`src/rtl/oam_scan_if.sv`:
```
// oam_scan_if: OAM read-port bundle between the mode-2 scanner and the OAM block.
//   adb  : word address (7 bits, word w holds bytes 2w/2w+1)
//   ceb  : read clock enable
//   oce  : output enable, always equal to ceb
//   dout : read data, [7:0] = Y byte, [15:8] = X byte (one cycle after ceb)
// master = scanner side, slave = OAM memory side.
interface oam_scan_if;
  logic [6:0]  adb;
  logic        ceb;
  logic        oce;
  logic [15:0] dout;

  modport master (output adb, output ceb, output oce, input dout);
  modport slave  (input adb, input ceb, input oce, output dout);
endinterface

```
`src/rtl/oam_scan.sv`:
```
// oam_scan: mode-2 OAM scan sequencer. On an accepted start it reads all
// NUM_ENTRIES OAM entries (2 cycles each) and records the first MAX_SPRITES
// sprites whose Y range covers the latched line, in OAM order.
// Ports:
//   clk, resetn       : clock, synchronous active-low reset
//   start, ly, tall   : scan request, current line, 8x16 object size
//   oam               : OAM read port (master side)
//   busy, done, count : scanning, one-cycle list-final pulse, list length
//   rd_idx            : list slot to read; rd_oam_idx / rd_x are combinational
// Build option: define OAM_SCAN_TALL_EN to honour tall (height 16); otherwise
// the height is fixed at 8 and tall is ignored.
//
// state | meaning
// IDLE  | waiting for start; list and count hold
// SCAN  | walking OAM, phase 0 = issue read, phase 1 = evaluate entry
// DONE  | one cycle, done pulse; a start here re-enters SCAN directly
module oam_scan #(
  parameter int NUM_ENTRIES = 40,
  parameter int MAX_SPRITES = 10
) (
  input  logic        clk,
  input  logic        resetn,
  input  logic        start,
  input  logic [7:0]  ly,
  input  logic        tall,
  oam_scan_if.master  oam,
  output logic        busy,
  output logic        done,
  output logic [3:0]  count,
  input  logic [3:0]  rd_idx,
  output logic [5:0]  rd_oam_idx,
  output logic [7:0]  rd_x
);

  typedef enum logic [1:0] {S_IDLE, S_SCAN, S_DONE} state_t;

  localparam logic [5:0] LAST_ENTRY = 6'(NUM_ENTRIES - 1);
  localparam logic [3:0] MAX_CNT    = 4'(MAX_SPRITES);

  state_t      state, state_nx;
  logic        accept;
  logic        rd_ce;
  logic [5:0]  entry;
  logic        phase;
  logic [7:0]  ly_q;
  logic [3:0]  count_q;
  logic [6:0]  adb_q;
  logic [5:0]  slot_idx [MAX_SPRITES];
  logic [7:0]  slot_x   [MAX_SPRITES];
  logic [9:0]  diff;
  logic [8:0]  height;
  logic        hit;

`ifdef OAM_SCAN_TALL_EN
  logic tall_q;

  always_ff @(posedge clk) begin
    if (!resetn)     tall_q <= 1'b0;
    else if (accept) tall_q <= tall;
  end

  assign height = tall_q ? 9'd16 : 9'd8;
`else
  logic unused_tall;
  assign unused_tall = tall;
  assign height      = 9'd8;
`endif

  always_ff @(posedge clk) begin
    if (!resetn) state <= S_IDLE;
    else         state <= state_nx;
  end

  always_comb begin
    state_nx = state;
    accept   = 1'b0;
    rd_ce    = 1'b0;
    busy     = 1'b0;
    done     = 1'b0;
    case (state)
      S_IDLE: begin
        if (start) begin
          accept   = 1'b1;
          state_nx = S_SCAN;
        end
      end
      S_SCAN: begin
        busy  = 1'b1;
        rd_ce = ~phase;
        if (phase && entry == LAST_ENTRY) state_nx = S_DONE;
      end
      S_DONE: begin
        done = 1'b1;
        if (start) begin
          accept   = 1'b1;
          state_nx = S_SCAN;
        end else begin
          state_nx = S_IDLE;
        end
      end
      default: state_nx = S_IDLE;
    endcase
  end

  // Extra top bit catches the borrow when Y > ly + 16.
  assign diff = {2'b00, ly_q} + 10'd16 - {2'b00, oam.dout[7:0]};
  assign hit  = ~diff[9] && (diff[8:0] < height);

  always_ff @(posedge clk) begin
    if (!resetn) begin
      entry   <= '0;
      phase   <= 1'b0;
      ly_q    <= '0;
      count_q <= '0;
      adb_q   <= '0;
      for (int i = 0; i < MAX_SPRITES; i++) begin
        slot_idx[i] <= '0;
        slot_x[i]   <= '0;
      end
    end else if (accept) begin
      ly_q    <= ly;
      count_q <= '0;
      entry   <= '0;
      phase   <= 1'b0;
      for (int i = 0; i < MAX_SPRITES; i++) begin
        slot_idx[i] <= '0;
        slot_x[i]   <= '0;
      end
    end else if (state == S_SCAN) begin
      if (!phase) begin
        adb_q <= {entry, 1'b0};
        phase <= 1'b1;
      end else begin
        phase <= 1'b0;
        entry <= entry + 6'd1;
        // Overflow hits are dropped but the walk continues for fixed timing.
        if (hit && count_q < MAX_CNT) begin
          slot_idx[count_q] <= entry;
          slot_x[count_q]   <= oam.dout[15:8];
          count_q           <= count_q + 4'd1;
        end
      end
    end
  end

  // Address holds its last issued value while the read port is disabled.
  assign oam.adb = rd_ce ? {entry, 1'b0} : adb_q;
  assign oam.ceb = rd_ce;
  assign oam.oce = rd_ce;

  assign count      = count_q;
  assign rd_oam_idx = (rd_idx < count_q) ? slot_idx[rd_idx] : 6'd0;
  assign rd_x       = (rd_idx < count_q) ? slot_x[rd_idx]   : 8'd0;

endmodule
```
`src/flat_wrapper.sv`:
```
// flat-port wrapper written by rule: the top's interface ports become plain ports
module oam_scan_flat 
#(
  parameter int NUM_ENTRIES = 40,
  parameter int MAX_SPRITES = 10
)
  (clk, resetn, start, ly, tall, busy, done, count, rd_idx, rd_oam_idx, rd_x, oam_adb, oam_ceb, oam_oce, oam_dout);
  oam_scan_if oam_i ();
  input  logic clk;
  input  logic resetn;
  input  logic start;
  input  logic [7:0] ly;
  input  logic tall;
  output logic busy;
  output logic done;
  output logic [3:0] count;
  input  logic [3:0] rd_idx;
  output logic [5:0] rd_oam_idx;
  output logic [7:0] rd_x;
  output wire logic [$bits(oam_i.adb)-1:0] oam_adb;
  output wire logic [$bits(oam_i.ceb)-1:0] oam_ceb;
  output wire logic [$bits(oam_i.oce)-1:0] oam_oce;
  input wire logic [$bits(oam_i.dout)-1:0] oam_dout;
  assign oam_adb = oam_i.adb;
  assign oam_ceb = oam_i.ceb;
  assign oam_oce = oam_i.oce;
  assign oam_i.dout = oam_dout;
  oam_scan #(.NUM_ENTRIES(NUM_ENTRIES), .MAX_SPRITES(MAX_SPRITES)) u_core (.clk(clk), .resetn(resetn), .start(start), .ly(ly), .tall(tall), .oam(oam_i), .busy(busy), .done(done), .count(count), .rd_idx(rd_idx), .rd_oam_idx(rd_oam_idx), .rd_x(rd_x));
endmodule
```
`config.mk`:
```
export PLATFORM = ihp-sg13g2
export DESIGN_NAME = oam_scan_flat
export DESIGN_NICKNAME = d
export VERILOG_FILES = /design/src/rtl/oam_scan_if.sv /design/src/rtl/oam_scan.sv /design/src/flat_wrapper.sv
export SDC_FILE = /design/constraint.sdc
export NUM_CORES = 1
export LEC_CHECK = 0
export BUFFER_PORTS_ARGS = -buffer_cell sg13g2_buf_2
export CAP_MARGIN = 20
export CORE_MARGIN = 24
export CORE_UTILIZATION = 45
export CTS_BUF_LIST = sg13g2_buf_8
export DETAILED_ROUTE_END_ITERATION = 12
export PLACE_DENSITY = 0.65
export SKIP_CTS_REPAIR_TIMING = 1
export SYNTH_ARGS = -nofsm -noshare
export SYNTH_HDL_FRONTEND = slang
export SYNTH_SLANG_ARGS = --single-unit
```
`constraint.sdc`:
```
create_clock -name clk -period 2.1 [get_ports clk]
set_input_delay 0.42 -clock clk [delete_from_list [all_inputs] [get_ports clk]]
set_output_delay 0.42 -clock clk [all_outputs]
set_load 0.02 [all_outputs]
```
`ihp-sg13g2_excerpts/config.mk`:
```
# Some lines of ihp-sg13g2/config.mk
# A value set with ?= is a default, which the design's own settings replace.
export DONT_USE_CELLS += \
sg13g2_lgcp_1 \
sg13g2_sighold \
sg13g2_slgcp_1 \
sg13g2_dfrbp_2
export MIN_ROUTING_LAYER    ?= Metal2
export MAX_ROUTING_LAYER    ?= Metal5
```
`ihp-sg13g2_excerpts/tech.lef`:
```
# Some lines of ihp-sg13g2/lef/sg13g2_tech.lef
LAYER Metal2
  TYPE ROUTING ;
  DIRECTION VERTICAL ;
  PITCH 0.48 ;
  WIDTH 0.20 ;
END Metal2
LAYER Metal3
  TYPE ROUTING ;
  DIRECTION HORIZONTAL ;
  PITCH 0.42 ;
  WIDTH 0.20 ;
END Metal3
LAYER Metal4
  TYPE ROUTING ;
  DIRECTION VERTICAL ;
  PITCH 0.48 ;
  WIDTH 0.20 ;
END Metal4
LAYER Metal5
  TYPE ROUTING ;
  DIRECTION HORIZONTAL ;
  PITCH 0.42 ;
  WIDTH 0.20 ;
END Metal5
# Some lines of ihp-sg13g2/lef/sg13g2_stdcell.lef
SITE CoreSite
  CLASS CORE ;
  SIZE 0.48 BY 3.78 ;
END CoreSite
```
`ihp-sg13g2_excerpts/setRC.tcl`:
```
# Some lines of ihp-sg13g2/setRC.tcl
# kohm/um and pF/um, for estimates until the routed wires are extracted.
set_layer_rc -layer Metal2 -resistance 2.53519E-03 -capacitance 1.69121E-04
set_layer_rc -layer Metal3 -resistance 1.54329E-03 -capacitance 1.82832E-04
set_layer_rc -layer Metal4 -resistance 6.31424E-04 -capacitance 1.66454E-04
set_layer_rc -layer Metal5 -resistance 6.84051E-04 -capacitance 8.57431E-05
set_wire_rc -signal -resistance 2.07259E-03 -capacitance 1.73072E-04
set_wire_rc -clock -resistance 2.48603E-03 -capacitance 1.44812E-04
```
`ihp-sg13g2_excerpts/cells.lib`:
```
/* Parts of the Liberty data used for synthesis and timing (excerpt, values as in the source). It
   holds, for a selection of cell families, the type with the most total area after synthesis of the
   first run. It also covers part of the worst setup path after synthesis of the first run. Delay
   tables are given for some arcs of that path. Of an arc's conditions, only those that set its
   delay on the path are kept. Other cells, attributes and tables are omitted. */
/* ihp-sg13g2/lib/sg13g2_stdcell_typ_1p20V_25C.lib */
library (sg13g2_stdcell_typ_1p20V_25C) {
  delay_model : table_lookup;
  capacitive_load_unit (1,pf);
  leakage_power_unit : "1pW";
  time_unit : "1ns";
  voltage_unit : "1V";
  input_threshold_pct_fall : 50;
  input_threshold_pct_rise : 50;
  nom_temperature : 25;
  nom_voltage : 1.2;
  output_threshold_pct_fall : 50;
  output_threshold_pct_rise : 50;
  slew_lower_threshold_pct_fall : 20;
  slew_lower_threshold_pct_rise : 20;
  slew_upper_threshold_pct_fall : 80;
  slew_upper_threshold_pct_rise : 80;
  operating_conditions (sg13g2_stdcell_typ_1p20V_25C) {
    process : 1;
    temperature : 25;
    voltage : 1.2;
  }
  lu_table_template (TIMING_DELAY_7x7ds1) {
    variable_1 : input_net_transition;
    variable_2 : total_output_net_capacitance;
  }
  cell (sg13g2_and2_1) {
    area : 9.072;
    cell_leakage_power : 137.61;
    pin (X) {
      direction : "output";
      function : "(A*B)";
    }
    pin (A) {
      direction : "input";
      capacitance : 0.00254256;
      rise_capacitance : 0.00254437;
      fall_capacitance : 0.00254074;
    }
    pin (B) {
      direction : "input";
      capacitance : 0.00253612;
      rise_capacitance : 0.0025895;
      fall_capacitance : 0.00248274;
    }
  }
  cell (sg13g2_buf_1) {
    area : 7.2576;
    cell_leakage_power : 110.317;
    pin (X) {
      direction : "output";
      function : "A";
      timing () {
        related_pin : "A";
        timing_sense : positive_unate;
        timing_type : combinational;
        cell_rise (TIMING_DELAY_7x7ds1) {
          index_1 ("0.0186, 0.0966, 0.174, 0.3294, 0.6408, 1.263, 2.5074");
          index_2 ("0.001, 0.0234, 0.039, 0.0648, 0.108, 0.18, 0.3");
          values ( \
            "0.0497009, 0.115315, 0.158891, 0.230819, 0.350969, 0.551218, 0.884669", \
            "0.0829743, 0.149228, 0.192875, 0.26469, 0.385024, 0.585176, 0.91895", \
            "0.103788, 0.170779, 0.214343, 0.286279, 0.406452, 0.606907, 0.940268", \
            "0.132908, 0.202704, 0.246186, 0.317797, 0.437829, 0.63809, 0.971759", \
            "0.172056, 0.249008, 0.292117, 0.363637, 0.483223, 0.683356, 1.01661", \
            "0.224761, 0.315172, 0.358203, 0.429152, 0.5489, 0.747993, 1.08054", \
            "0.295565, 0.406667, 0.45348, 0.525325, 0.64542, 0.845755, 1.1786" \
          );
        }
      }
    }
    pin (A) {
      direction : "input";
      capacitance : 0.00226339;
      rise_capacitance : 0.00229273;
      fall_capacitance : 0.00223405;
    }
  }
  cell (sg13g2_dfrbpq_1) {
    area : 48.9888;
    cell_leakage_power : 510.516;
    pin (Q) {
      direction : "output";
      function : "IQ";
    }
    pin (CLK) {
      direction : "input";
      capacitance : 0.00276968;
      rise_capacitance : 0.00296935;
      fall_capacitance : 0.00253673;
    }
    pin (D) {
      direction : "input";
      capacitance : 0.00141962;
      rise_capacitance : 0.00140953;
      fall_capacitance : 0.00142972;
    }
    pin (RESET_B) {
      direction : "input";
      capacitance : 0.00508666;
      rise_capacitance : 0.00509659;
      fall_capacitance : 0.00507838;
    }
    ff (IQ,IQN) {
      clear : "RESET_B'";
      clocked_on : "CLK";
      next_state : "D";
    }
  }
  cell (sg13g2_mux2_1) {
    area : 18.144;
    cell_leakage_power : 246.339;
    pin (X) {
      direction : "output";
      function : "(!S*A0)+(S*A1)";
      timing () {
        related_pin : "S";
        timing_sense : positive_unate;
        timing_type : combinational;
        when : "(!A0 * A1)";
        cell_rise (TIMING_DELAY_7x7ds1) {
          index_1 ("0.0186, 0.0966, 0.174, 0.3294, 0.6408, 1.263, 2.5074");
          index_2 ("0.001, 0.0234, 0.039, 0.0648, 0.108, 0.18, 0.3");
          values ( \
            "0.0808728, 0.150152, 0.193838, 0.265669, 0.385407, 0.584785, 0.916762", \
            "0.113414, 0.183284, 0.227079, 0.298858, 0.418772, 0.617998, 0.949924", \
            "0.136715, 0.207691, 0.251577, 0.32345, 0.443238, 0.642549, 0.974643", \
            "0.171314, 0.244714, 0.288712, 0.360701, 0.480434, 0.679789, 1.01169", \
            "0.219989, 0.299167, 0.343024, 0.41516, 0.53493, 0.734569, 1.06642", \
            "0.282658, 0.373902, 0.418993, 0.490737, 0.610973, 0.810027, 1.14211", \
            "0.36298, 0.472968, 0.520724, 0.594256, 0.714521, 0.914576, 1.24661" \
          );
        }
      }
    }
    pin (A0) {
      direction : "input";
      capacitance : 0.00278055;
      rise_capacitance : 0.00282301;
      fall_capacitance : 0.00273808;
    }
    pin (A1) {
      direction : "input";
      capacitance : 0.00288461;
      rise_capacitance : 0.0029269;
      fall_capacitance : 0.00284232;
    }
    pin (S) {
      direction : "input";
      capacitance : 0.00505031;
      rise_capacitance : 0.00509659;
      fall_capacitance : 0.00500403;
    }
  }
}
```
# --- Yosys cells after proc, flatten, opt, wreduce, memory -nomap -nowiden ---
# Memory sizes are Yosys's and may differ from the RTL's.
# Index checks and enable logic that the tools add are counted.
word_totals:
  mem_bits_rw: 140
  in_bits: 32
  elab_cells: 105
  memories: 2
  reg_bits: 27
mem_list:
  columns: ["memory", "words", "word_bits", "read_ports", "rd_clocked_by_memory_dff", "write_ports", "line_no", "rtl"]
  rows:
  - ["u_core.slot_x", 10, 8, 1, 0, 10, "oam_scan.sv:49", "logic [7:0] slot_x [MAX_SPRITES];"]
  - ["u_core.slot_idx", 10, 6, 1, 0, 10, "oam_scan.sv:48", "logic [5:0] slot_idx [MAX_SPRITES];"]
op_classes:
  muxes: 49
  addsub: 4
  n_eq_ne: 5
  n_reduce_logical: 12
  magnitude_cmp: 3
  bitwise_logic: 24
ops:
  columns: ["op", "n"]
  rows:
  - ["$mux 8", 12]
  - ["$mux 6", 12]
  - ["$or 1x1->1", 20]
  - ["$mux 1", 19]
  - ["$sub 10x8->10", 1]
  - ["$add 8x5->9 const B", 1]
  - ["$lt 9x4->1 const B", 1]
  - ["$mux 4", 2]
  - ["$reduce_or 8->1", 1]
  - ["$mux 7", 1]
  - ["$add 6x1->6 const B", 1]
  - ["$eq 6x6->1 const B", 1]
  - ["$pmux 2 s3", 1]
  - ["$reduce_and 3->1", 2]
  - ["$reduce_or 6->1", 1]
  - ["$add 4x1->4 const B", 1]
  - ["$lt 4x4->1", 1]
  - ["$lt 4x4->1 const B", 1]
  - ["$mux 2", 2]
  - ["$not 1->1", 4]
  - ["$reduce_and 2->1", 2]
  - ["$reduce_or 2->1", 2]
  - ["$logic_and 1x1->1", 3]
  - ["$eq 2x1->1 const B", 1]
  - ["4 further kinds", 4]

# --- Longest topological paths before layout ---
# Gate-level depths: netlist of the first run.
logic_depth:
  word_depth: 13
  mapped_depth: 12

# --- Least setup slack after synthesis of the first run ---
# No wires, ideal clock.
synth_path:
  path_type: "input port to output port"
  from: "in rd_idx[0]"
  to: "out rd_oam_idx[0]"
  cell_stages: 6
  setup_slack_ns: 0.203
  arrival_ns: 1.477
  cell_sequence: "buf_1 buf_1 buf_1 mux2_1 a22oi_1 nor2_1"
synth_via:
  elab_chain_cells: 2
  elab_cells_between_ends: 3
synth_lines:
  columns: ["element", "line_no", "rtl"]
  rows:
  - ["start, declared", "flat_wrapper.sv:17", "input logic [3:0] rd_idx;"]
  - ["$mem_v2 10x6 / $lt 4x4->1 (equally long branches)", null, null]
  - ["$mux 6 (*)", "oam_scan.sv:152", "assign rd_oam_idx = (rd_idx < count_q) ? slot_idx[rd_idx] : 6'd0;"]
  - ["end, declared", "flat_wrapper.sv:18", "output logic [5:0] rd_oam_idx;"]
# Every way passes the cells marked *; elsewhere a longest branch is shown, timed or not.

# --- Final worst setup path of the first run ---
layout_path:
  from: "in rd_idx[2]"
  to: "out rd_oam_idx[0]"
# Same word-level chain as after synthesis.

# --- The excerpt's cells in the synthesized netlist of the first run ---
synth_cells_by_type:
  columns: ["lib_cell", "n", "area_um2"]
  rows:
  - ["dfrbpq_1", 167, 8181.1]
  - ["mux2_1", 183, 3320.4]
  - ["and2_1", 164, 1487.8]
  - ["buf_1", 60, 435.5]
  - ["other types (32)", 215, 3031.3]
  - ["all cells", 789, 16456.0]

# --- Slew, load and delay along the worst setup path after synthesis of the first run ---
# No wires, ideal clock.
synth_launch:
  path_type: "input port to output port"
  port_arrival_ns: 0.4200
synth_arcs:
  columns: ["lib_cell", "arc", "edge_in_out", "input_transition_ns", "output_load_pF", "arc_delay_ns"]
  rows:
  - ["buf_1", "A -> X", "rise -> rise", 0.0000, 0.0386, 0.1497]
  - ["buf_1", "A -> X", "rise -> rise", 0.1650, 0.0575, 0.2633]
  - ["buf_1", "A -> X", "rise -> rise", 0.2415, 0.0510, 0.2615]
  - ["mux2_1", "S -> X", "rise -> rise", 0.2157, 0.0032, 0.1529]
  - ["a22oi_1", "A2 -> Y", "rise -> fall", 0.0330, 0.0028, 0.0619]
  - ["nor2_1", "B -> Y", "fall -> rise", 0.0660, 0.0200, 0.1681]
synth_path_end:
  arrival_ns: 1.4774
  required_time_ns: 1.6800
  setup_slack_ns: 0.2026

==> results of run 1 <==
-- layer usage --
| metal | global-route usage | share of wire | wire length (um) | up-vias |
|---|---|---|---|---|
| Metal1 | - | - | - | 3299 |
| Metal2 | 0.157 | 0.53 | 15100 | 2624 |
| Metal3 | 0.116 | 0.47 | 13500 | 38 |
| Metal4 | 0 | 0.0050 | 144 | 0 |
| Metal5 | 0 | 0 | 0 | - |
-- power groups by stage --
stage	logic, W	registers (W)	clock network [W]
3_3_place_gp	0.000351	0.00437	0
3_5_place_dp	0.000354	0.00437	0
6_report	0.000357	0.00433	0.00267
5_1_grt	0.000390	0.00433	0.00285
2_1_floorplan	0.000262	0.00436	0
4_1_cts	0.000354	0.00433	0.00271
-- cells by family after synthesis --
logic type	count (synthesis)	share of synthesized area
DFF	167	0.497
xor gates and xnor gates	11	0.00970
and+or+nand+nor	261	0.145
other	2	0.000882
buffers and inverters	94	0.0524
muxes	212	0.269
AOI/OAI and AO/OA	42	0.0261
-- worst max-delay path: cells and delay by family --
| family | cells | cell delay (ns) |
|---|---|---|
| and+or+nand+nor | 2 | 0.22 |
| AOI/OAI and AO/OA | 1 | 0.11 |
| buffers and inverters | 5 | 0.67 |
-- metrics by stage --
stage	setup slack [ns]	total power (W)	cells
floorplan	0.203	0.00463	955
CTS	0.0230	0.00739	1084
global route	0.0615	0.00757	1085
detailed placement	0.0202	0.00472	1028
finish	0.257	0.00736	1085
global placement	0.0119	0.00472	1028
-- registers in the layout, indices dropped and copies added, names as in the netlist --
name and count:
u_core.ly_q 8, u_core.entry 6, u_core.slot_x 80, u_core.adb_q 6, u_core.state 2, u_core.phase 1, u_core.count 4, u_core.slot_idx 60
-- layout by cell type (no fill, tap or decap), drive strengths merged, types with 2 or more instances in the layout --
cell type	Yosys	layout
a21oi	8	8
a221oi	3	3
a22oi	16	16
and2	164	164
and3	2	2
and4	2	2
buf	85	208
dfrbpq	167	167
inv	9	16
mux2	183	183
mux4	29	29
nand2	11	11
nand2b	13	13
nand3	6	6
nand3b	4	4
nand4	11	11
nor2	30	30
nor2b	10	10
nor3	3	3
o21ai	14	14
or2	3	3
tiehi	1	167
xnor2	7	7
xor2	4	4
-- final timing paths --
path	to	slack, ns	from	cells past startpoint
setup reg to reg	u_core.slot_idx[6][2]	0.27	u_core.ly_q[4]	8
hold / removal	u_core.state[0]	0.32	resetn	2
hold reg to reg	u_core.phase	0.36	u_core.phase	2
setup / recovery	rd_oam_idx[0]	0.26	rd_idx[2]	8
-- layout make-up --
type | instances | area, um2
Fill cell | 1899 | 15800
Sequential cell | 167 | 8180
Multi-Input combinational cell | 526 | 7400
Timing Repair Buffer | 159 | 1550
Tie cell | 168 | 1220
Clock buffer | 49 | 1160
Inverter | 9 | 54.4
Clock inverter | 7 | 38.1
==> qor.txt, run 1 <==
Crit. End Element = output port
Crit start category = primary input
Via count = 5961
Clock Latency Late Sink = 0.31 ns
Post-route ant nets = 0
Minimum hold slack = 0.319 ns
Cell with the most instances after synthesis = mux2_1
WP data arrival = 1.42 ns
Min-Delay Path Class = primary input to register
Cells after Synth = 789
Worst vdd ir = 0.00679 V
Layout Utilization = 0.554
Site row count = 49
Failing checks = max-fanout violations
Largest net degree at the start of global routing = 17
Initial antenna violation count = 0
Tap cells = 0
Synth area leader = dfrbpq_1
Sequential area share after synthesis = 0.497
Critical path's slowest cell = buf_2
Final period util = 0.878
CTS Buf Count = 49
Slew @ Worst Pin = 0.405 ns
DRT iter0 DRCs = 245
Final Net Count = 1112
Slew HR = 0.838
Clk sink count = 167
# DRC = 0
Area Overhead vs Synth = 19.1%
Final Wtd Congestion = 0.507
Initial Util = 0.465
Die Area = 57200 um2
Avg Cell Area, Syn = 20.9 um2
Placed cell area = 18400 um2
Internal Power = 0.00620 W
Port bufs = 58
Design area = 19600 um2
CTS tree = built
Clock tree buffer depth = 3
DR vias/cell = 5.49
Post-DP HPWL = 21.2 mm
Gr ovfl total = 0
LEAKAGE = 1100 nW
Core area = 35400 um2
Die Height = 239 um
Unique masters post-synth = 36
Top Ports = 61
H-Tree Level Count = 5
WL/cell = 26.4 um
CP dominant cell by count = buf_2
CTS clock-pin slew for the worst setup and hold paths = 0.02 ns
Ordered list of cells on the worst path = buf_2, buf_8, nor3_1, buf_2, buf_1, a22oi_1, nor2_1, buf_2
Max incr delay on CP = 0.19 ns
Synth Flop Type = dfrbpq_1
Status = finished, violations left
Setup Crit Path Kind = primary input to output port
First-pass GRT wire length = 44.8 mm
First-pass DRT Iterations = 4
Final wirelength = 28.7 mm
Synth top cells by count = 183 x mux2_1, 167 x dfrbpq_1, 164 x and2_1
PwrDens = 376 nW/um2
Fin Setup TNS = 0 ns
Critical Path Fanout Max = 8
CP required = 1.68 ns
Slew Viols, Final = 0
RSZ-0062 raised after global routing = false
YS warnings = 5
Endpoints failing setup = 0
Fin Clk Skew = 0.00786 ns
Fin. Hold Viols = 0
Switching share of power = 0.157
Vias in the first global route = 6596
Antenna Diode Count = 0
CTS root buffer = buf_8
Max_cap viols = 0
Die W = 239 um
Post-synth top area share = 0.497
Comb pwr share = 0.048
Sequential share of power = 0.588
Seq cells post-synth = 167
Fmax = 543 MHz
Synth top area cells = dfrbpq_1 50%, mux2_1 20%, and2_1 9.0%
Clock power share = 0.363
Psw = 0.00116 W
Pins over their fanout limit = 1
Synthesized area = 16500 um2
Total Routing Usage GR = 0.0673
Fin crit period = 1.84 ns
Layout cell share with drive strength beyond 1 = 0.142
Note: power is estimated with default switching activity, not from simulation.
==> run 2: changes to the inputs <==
--- a/config.mk
+++ b/config.mk
@@ -7,11 +7,13 @@
 export LEC_CHECK = 0
 export BUFFER_PORTS_ARGS = -buffer_cell sg13g2_buf_2
 export CAP_MARGIN = 20
+export CELL_PAD_IN_SITES_DETAIL_PLACEMENT = 0
+export CELL_PAD_IN_SITES_GLOBAL_PLACEMENT = 1
 export CORE_MARGIN = 24
 export CORE_UTILIZATION = 45
 export CTS_BUF_LIST = sg13g2_buf_8
 export DETAILED_ROUTE_END_ITERATION = 12
-export PLACE_DENSITY = 0.65
+export PLACE_DENSITY_LB_ADDON = 0.1
 export SKIP_CTS_REPAIR_TIMING = 1
 export SYNTH_ARGS = -nofsm -noshare
 export SYNTH_HDL_FRONTEND = slang
==> run 2 against run 1 <==
  * The run still ends with max-fanout violations unresolved
  * Critical path depth increased by 2
  * Maximum frequency decreased by 3.3%
  * Non-clock buffer count increased by 12
  * Global-route usage increased by 0.63 points
  * Count of clock-buffer cells in the layout unchanged
  * Largest power group unchanged
==> qor.txt, run 2 (same netlist as run 1, synthesis figures left out) <==
Status = finished, violations left (unchanged)
Failing checks = max-fanout violations (unchanged)
Pins over their fanout limit = 1 (unchanged)
R2r setup slk = 0.19 ns (was 0.27 ns)
Crit start category = register (was primary input)
Initial antenna violation count = 0 (unchanged)
Antenna Diode Count = 0 (unchanged)
Layout Utilization = 0.556 (was 0.554)
Regs by FF count = u_core.slot_x (80), u_core.slot_idx (60), u_core.ly_q (8) (unchanged)
Fin. Hold Viols = 0 (unchanged)
Vias in the first global route = 7000 (was 6596)
# DRC = 0 (unchanged)
Post-route ant nets = 0 (unchanged)
WP data arrival = 2.09 ns (was 1.42 ns)
Endpoints failing setup = 0 (unchanged)
Top Ports = 61 (unchanged)
Total Routing Usage GR = 0.0736 (was 0.0673)
Slew @ Worst Pin = 0.434 ns (was 0.405 ns)
Fin cells = 1097 (was 1085)
First-pass DRT Iterations = 4 (unchanged)
Final period util = 0.908 (was 0.878)
Area Overhead vs Synth = 19.6% (was 19.1%)
Metal3 WL = 14.2 mm (was 13.5 mm)
Fin Clk Skew = 0.0103 ns (was 0.00786 ns)
Fillers = 1888 (was 1899)
Largest net degree at the start of global routing = 17 (unchanged)
WL/cell = 28.6 um (was 26.4 um)
Final worst slack = 0.194 ns (was 0.257 ns)
CTS root buffer = buf_8 (unchanged)
Tap cells = 0 (unchanged)
Final wirelength = 31.4 mm (was 28.7 mm)
Final Wtd Congestion = 0.499 (was 0.507)
Slew HR = 0.827 (was 0.838)
Most frequent cells in the layout = 183 x mux2_1, 167 x dfrbpq_1, 167 x tiehi (unchanged)
Via count = 6160 (was 5961)
Fin crit period = 1.91 ns (was 1.84 ns)
Slew Viols, Final = 0 (unchanged)
Metal2 Usage GRT = 0.178 (was 0.157)
Port bufs = 58 (unchanged)
First-pass GRT wire length = 49.0 mm (was 44.8 mm)
Crit. End Element = register (was output port)
Design area = 19700 um2 (was 19600 um2)
Max_cap viols = 0 (unchanged)
WL Metal2 = 16.8 mm (was 15.1 mm)
CTS Buf Count = 49 (unchanged)
GR Util Metal4 = 0 (unchanged)
Clock tree buffer depth = 3 (unchanged)
DR WL Metal4 = 330 um (was 144 um)
Setup Crit Path Kind = register to register (was primary input to output port)
Largest register by flop count = u_core.slot_x (unchanged)
Site row count = 49 (unchanged)
Core area = 35400 um2 (unchanged)
Die W = 239 um (unchanged)
Most common cell after layout, fill and taps aside = mux2_1 (unchanged)
H-Tree Level Count = 5 (unchanged)
Gr ovfl total = 0 (unchanged)
Initial Util = 0.465 (unchanged)
GRT Metal3 Usage = 0.122 (was 0.116)
CTS tree = built (unchanged)
DR vias/cell = 5.62 (was 5.49)
Critical Path Fanout Max = 6 (was 8)
Worst vdd ir = 0.00806 V (was 0.00679 V)
Fmax = 525 MHz (was 543 MHz)
Post-place setup slack = -0.0463 ns (was 0.0202 ns)
Post-DP HPWL = 23.3 mm (was 21.2 mm)
Inst Count DP = 1037 (was 1028)
CP required = 2.29 ns (was 1.68 ns)
Placed cell area = 18400 um2 (about the same)
Clk sink count = 167 (unchanged)
DRT iter0 DRCs = 224 (was 245)
PwrDens = 374 nW/um2 (was 376 nW/um2)
Pwr Total = 0.00736 W (about the same)
Min-Delay Path Class = primary input to register (unchanged)
RSZ-0062 raised after global routing = false (unchanged)
GR peak layer = Metal2 (unchanged)
Die Height = 239 um (unchanged)
LEAKAGE = 1100 nW (about the same)
Die Area = 57200 um2 (unchanged)
Layout cell share with drive strength beyond 1 = 0.129 (was 0.142)
Clock Latency Late Sink = 0.31 ns (about the same)
Max reg flops = 80 (unchanged)
CTS clock-pin slew for the worst setup and hold paths = 0.03 ns (was 0.02 ns)
Final Net Count = 1124 (was 1112)
-- run 2: area by class of cell --
type / instances / area (um2) / area share
clock buffer: 49 / 1160 / 0.0587
clock inverter: 7 / 38.1 / 0.00194
inverter: 9 / 54.4 / 0.00277
multi-input combinational: 526 / 7400 / 0.376
sequential: 167 / 8180 / 0.416
tie: 168 / 1220 / 0.0619
timing repair buffer: 171 / 1640 / 0.0831
-- run 2: routing by layer --
layer   vias up  share of wire
Metal3       48           0.45
Metal4        0          0.011
Metal1     3313              -
Metal5        -              0
Metal2     2799           0.54
-- run 2: power by group --
group          internal (W)  switching [W]  total (W)
registers           0.00432     0.00000824    0.00433
clock network       0.00172       0.000958    0.00268
logic              0.000159       0.000196   0.000355
-- run 2: path summary, 6_finish.rpt --
| check | startpoint | to | depth (start not counted) |
|---|---|---|---|
| worst max-delay path | u_core.ly_q[5] | u_core.slot_x[3][7] | 10 |
| worst min-delay path | oam_dout[15] | u_core.slot_x[8][7] | 2 |
| worst max register to register | u_core.ly_q[5] | u_core.slot_x[3][7] | 10 |
| worst min register to register | u_core.entry[0] | u_core.entry[0] | 2 |
-- run 2: per-stage QoR --
step / TNS (ns) / hold slack (ns)
floorplan: 0 / 0.328
global placement: 0 / 0.352
detailed placement: -0.583 / 0.354
CTS: 0 / 0.294
global route: 0 / 0.283
finish: 0 / 0.316
-- run 2: worst max-delay path, cell delays in order (launching register included) --
cell	delay [ns]
dfrbpq_1	0.21
buf_1	0.14
nor2b_1	0.12
a22oi_1	0.08
o21ai_1	0.10
a221oi_1	0.14
nor3_2	0.21
buf_1	0.18
nand4_1	0.24
buf_1	0.19
mux2_1	0.17
==> run 3: changes to the inputs <==
--- a/config.mk
+++ b/config.mk
@@ -13,7 +13,7 @@
 export CORE_UTILIZATION = 45
 export CTS_BUF_LIST = sg13g2_buf_8
 export DETAILED_ROUTE_END_ITERATION = 12
-export PLACE_DENSITY_LB_ADDON = 0.1
+export PLACE_DENSITY_LB_ADDON = 0.05
 export SKIP_CTS_REPAIR_TIMING = 1
 export SYNTH_ARGS = -nofsm -noshare
 export SYNTH_HDL_FRONTEND = slang
==> run 3 against run 2 <==
  * The flow still finishes with violations (max-fanout violations)
  * Clock skew is 0.0033 ns lower
  * Design area is 0.82% lower
  * Power is 0.12% lower
  * Combinational power is 1% lower
  * Critical path depth is 3 lower
  * Via count is 1.2% lower
  * Register-to-register slack better by 0.02 ns
  * Non-clock buffer count is 13 lower
  * Global-route usage is 0.16 points lower
  * Sequential power hardly changed
  * Highest routed layer unchanged
==> qor.txt, run 3 (same netlist as run 1, synthesis figures left out) <==
Min-Delay Path Class = primary input to register (unchanged)
Status = finished, violations left (unchanged)
Setup Crit Path Kind = primary input to output port (was register to register)
Slew Viols, Final = 0 (unchanged)
Total Routing Usage GR = 0.0720 (was 0.0736)
Reg-to-reg startpoint = u_core.ly_q[4] (was u_core.ly_q[5])
Comb pwr share = 0.048 (about the same)
CP required = 1.68 ns (was 2.29 ns)
Fmax = 509 MHz (was 525 MHz)
Pwr Total = 0.00735 W (was 0.00736 W)
Final Net Count = 1111 (was 1124)
Final Wtd Congestion = 0.501 (was 0.499)
H-Tree Level Count = 5 (unchanged)
Fin cells = 1084 (was 1097)
Psw = 0.00116 W (about the same)
Clk sink count = 167 (unchanged)
CTS root buffer = buf_8 (unchanged)
PwrDens = 377 nW/um2 (was 374 nW/um2)
Fillers = 1882 (was 1888)
Worst Setup EP = rd_oam_idx[4] (was u_core.slot_x[3][7])
Port bufs = 58 (unchanged)
Initial Util = 0.465 (unchanged)
Post-place setup slack = 0.0398 ns (was -0.0463 ns)
Top Ports = 61 (unchanged)
Pins over their fanout limit = 1 (unchanged)
Clock tree buffer depth = 3 (unchanged)
Slew @ Worst Pin = 0.449 ns (was 0.434 ns)
Area Overhead vs Synth = 18.6% (was 19.6%)
Final wirelength = 30.8 mm (was 31.4 mm)
WL/cell = 28.4 um (was 28.6 um)
CTS Buf Count = 49 (unchanged)
Minimum hold slack = 0.329 ns (was 0.316 ns)
Tap cells = 0 (unchanged)
Die Area = 57200 um2 (unchanged)
Gr ovfl total = 0 (unchanged)
Most common cell after layout, fill and taps aside = mux2_1 (unchanged)
Reg2reg end = u_core.slot_x[3][2] (was u_core.slot_x[3][7])
Clock Latency Late Sink = 0.30 ns (was 0.31 ns)
First-pass GRT wire length = 48.0 mm (was 49.0 mm)
CTS clock-pin slew for the worst setup and hold paths = 0.02 ns (was 0.03 ns)
Vias in the first global route = 6820 (was 7000)
RSZ-0062 raised after global routing = false (unchanged)
HP Start = oam_dout[10] (was oam_dout[15])
DRT iter0 DRCs = 231 (was 224)
Max_cap viols = 0 (unchanged)
Regs by FF count = u_core.slot_x (80), u_core.slot_idx (60), u_core.ly_q (8) (unchanged)
Final period util = 0.936 (was 0.908)
LEAKAGE = 1110 nW (was 1100 nW)
Crit. End Element = output port (was register)
Largest register by flop count = u_core.slot_x (unchanged)
R2r setup slk = 0.21 ns (was 0.19 ns)
Switching share of power = 0.157 (was 0.158)
WL Metal2 = 17.1 mm (was 16.8 mm)
Failing checks = max-fanout violations (unchanged)
Initial antenna violation count = 0 (unchanged)
Crit start category = primary input (was register)
First-pass DRT Iterations = 4 (unchanged)
Sequential share of power = 0.589 (was 0.588)
Internal Power = 0.00620 W (about the same)
Crit path from = rd_idx[2] (was u_core.ly_q[5])
Site row count = 49 (unchanged)
Ordered list of cells on the worst path = buf_2, buf_8, nor3_1, buf_1, a22oi_1, nor2_1, buf_2 (was buf_1, nor2b_1, a22oi_1, o21ai_1, a221oi_1, nor3_2, buf_1, nand4_1, buf_1, mux2_1)
Fin Setup TNS = 0 ns (unchanged)
Critical path's slowest cell = nor3_1 (was nand4_1)
# DRC = 0 (unchanged)
DR vias/cell = 5.62 (about the same)
Post-route ant nets = 0 (unchanged)
Endpoints failing setup = 0 (unchanged)
Layout cell share with drive strength beyond 1 = 0.132 (was 0.129)
Critical Path Fanout Max = 8 (was 6)
Core area = 35400 um2 (unchanged)
Metal3 WL = 13.5 mm (was 14.2 mm)
Fin crit period = 1.97 ns (was 1.91 ns)
Inst Count DP = 1028 (was 1037)
Die W = 239 um (unchanged)
Worst vdd ir = 0.0106 V (was 0.00806 V)
Final worst slack = 0.134 ns (was 0.194 ns)
Max incr delay on CP = 0.36 ns (was 0.24 ns)
Slew HR = 0.821 (was 0.827)
CP dominant cell by count = buf_2 (was buf_1)
Antenna Diode Count = 0 (unchanged)
DR WL Metal4 = 186 um (was 330 um)
Largest net degree at the start of global routing = 17 (unchanged)
Fin Clk Skew = 0.00701 ns (was 0.0103 ns)
Worst Reg2Reg Path Length in Cells = 10 (unchanged)
Die Height = 239 um (unchanged)
CTS tree = built (unchanged)
Clock power share = 0.363 (about the same)
Max reg flops = 80 (unchanged)
WP data arrival = 1.55 ns (was 2.09 ns)
Most frequent cells in the layout = 183 x mux2_1, 167 x dfrbpq_1, 167 x tiehi (unchanged)
Post-DP HPWL = 23.2 mm (was 23.3 mm)
Via count = 6088 (was 6160)
Fin. Hold Viols = 0 (unchanged)
==> run 3: layout make-up <==
| type | count | area [um2] | share of cell area |
|---|---|---|---|
| Sequential cell | 167 | 8180 | 0.419 |
| Inverter | 9 | 54.4 | 0.00279 |
| Tie cell | 168 | 1220 | 0.0625 |
| Clock buffer | 49 | 1160 | 0.0592 |
| Clock inverter | 7 | 38.1 | 0.00195 |
| Multi-Input combinational cell | 526 | 7400 | 0.379 |
| Timing Repair Buffer | 158 | 1480 | 0.0756 |
==> run 3: how the worst min path moves through the flow <==
stage          slack, ns  cells after the start                   to
6_report            0.33                      2  u_core.slot_x[9][2]
5_1_grt             0.30                      2  u_core.slot_x[9][1]
4_1_cts             0.30                      2  u_core.slot_x[9][2]
3_5_place_dp        0.35                      2         u_core.phase
3_3_place_gp        0.35                      2         u_core.phase
2_1_floorplan       0.33                      2      u_core.entry[2]
==> run 3: power by group through the flow <==
stage / logic, W / registers [W] / clock network [W]
detailed placement: 0.000346 / 0.00437 / 0
CTS: 0.000346 / 0.00433 / 0.00271
finish: 0.000350 / 0.00433 / 0.00267
floorplan: 0.000262 / 0.00436 / 0
global route: 0.000384 / 0.00433 / 0.00286
global placement: 0.000340 / 0.00437 / 0
==> run 3: layer usage <==
| metal | up-vias | global-route usage | part of all wire |
|---|---|---|---|
| Metal1 | 3294 | - | - |
| Metal5 | - | 0 | 0 |
| Metal4 | 0 | 0 | 0.0060 |
| Metal2 | 2761 | 0.180 | 0.56 |
| Metal3 | 33 | 0.115 | 0.44 |
==> run 3: critical path: cells and delay by family <==
family | cells | cell delay [ns]
AO/OA/AOI/OAI | 1 | 0.16
AND/OR/NAND/NOR | 2 | 0.44
buffers and inverters | 4 | 0.51
==> run 3: through the flow <==
step	instance area, um2	util
6_report	19500	0.552
5_1_grt	19500	0.552
4_1_cts	19500	0.552
3_5_place_dp	18300	0.518
3_3_place_gp	18300	0.518
2_1_floorplan	17700	-
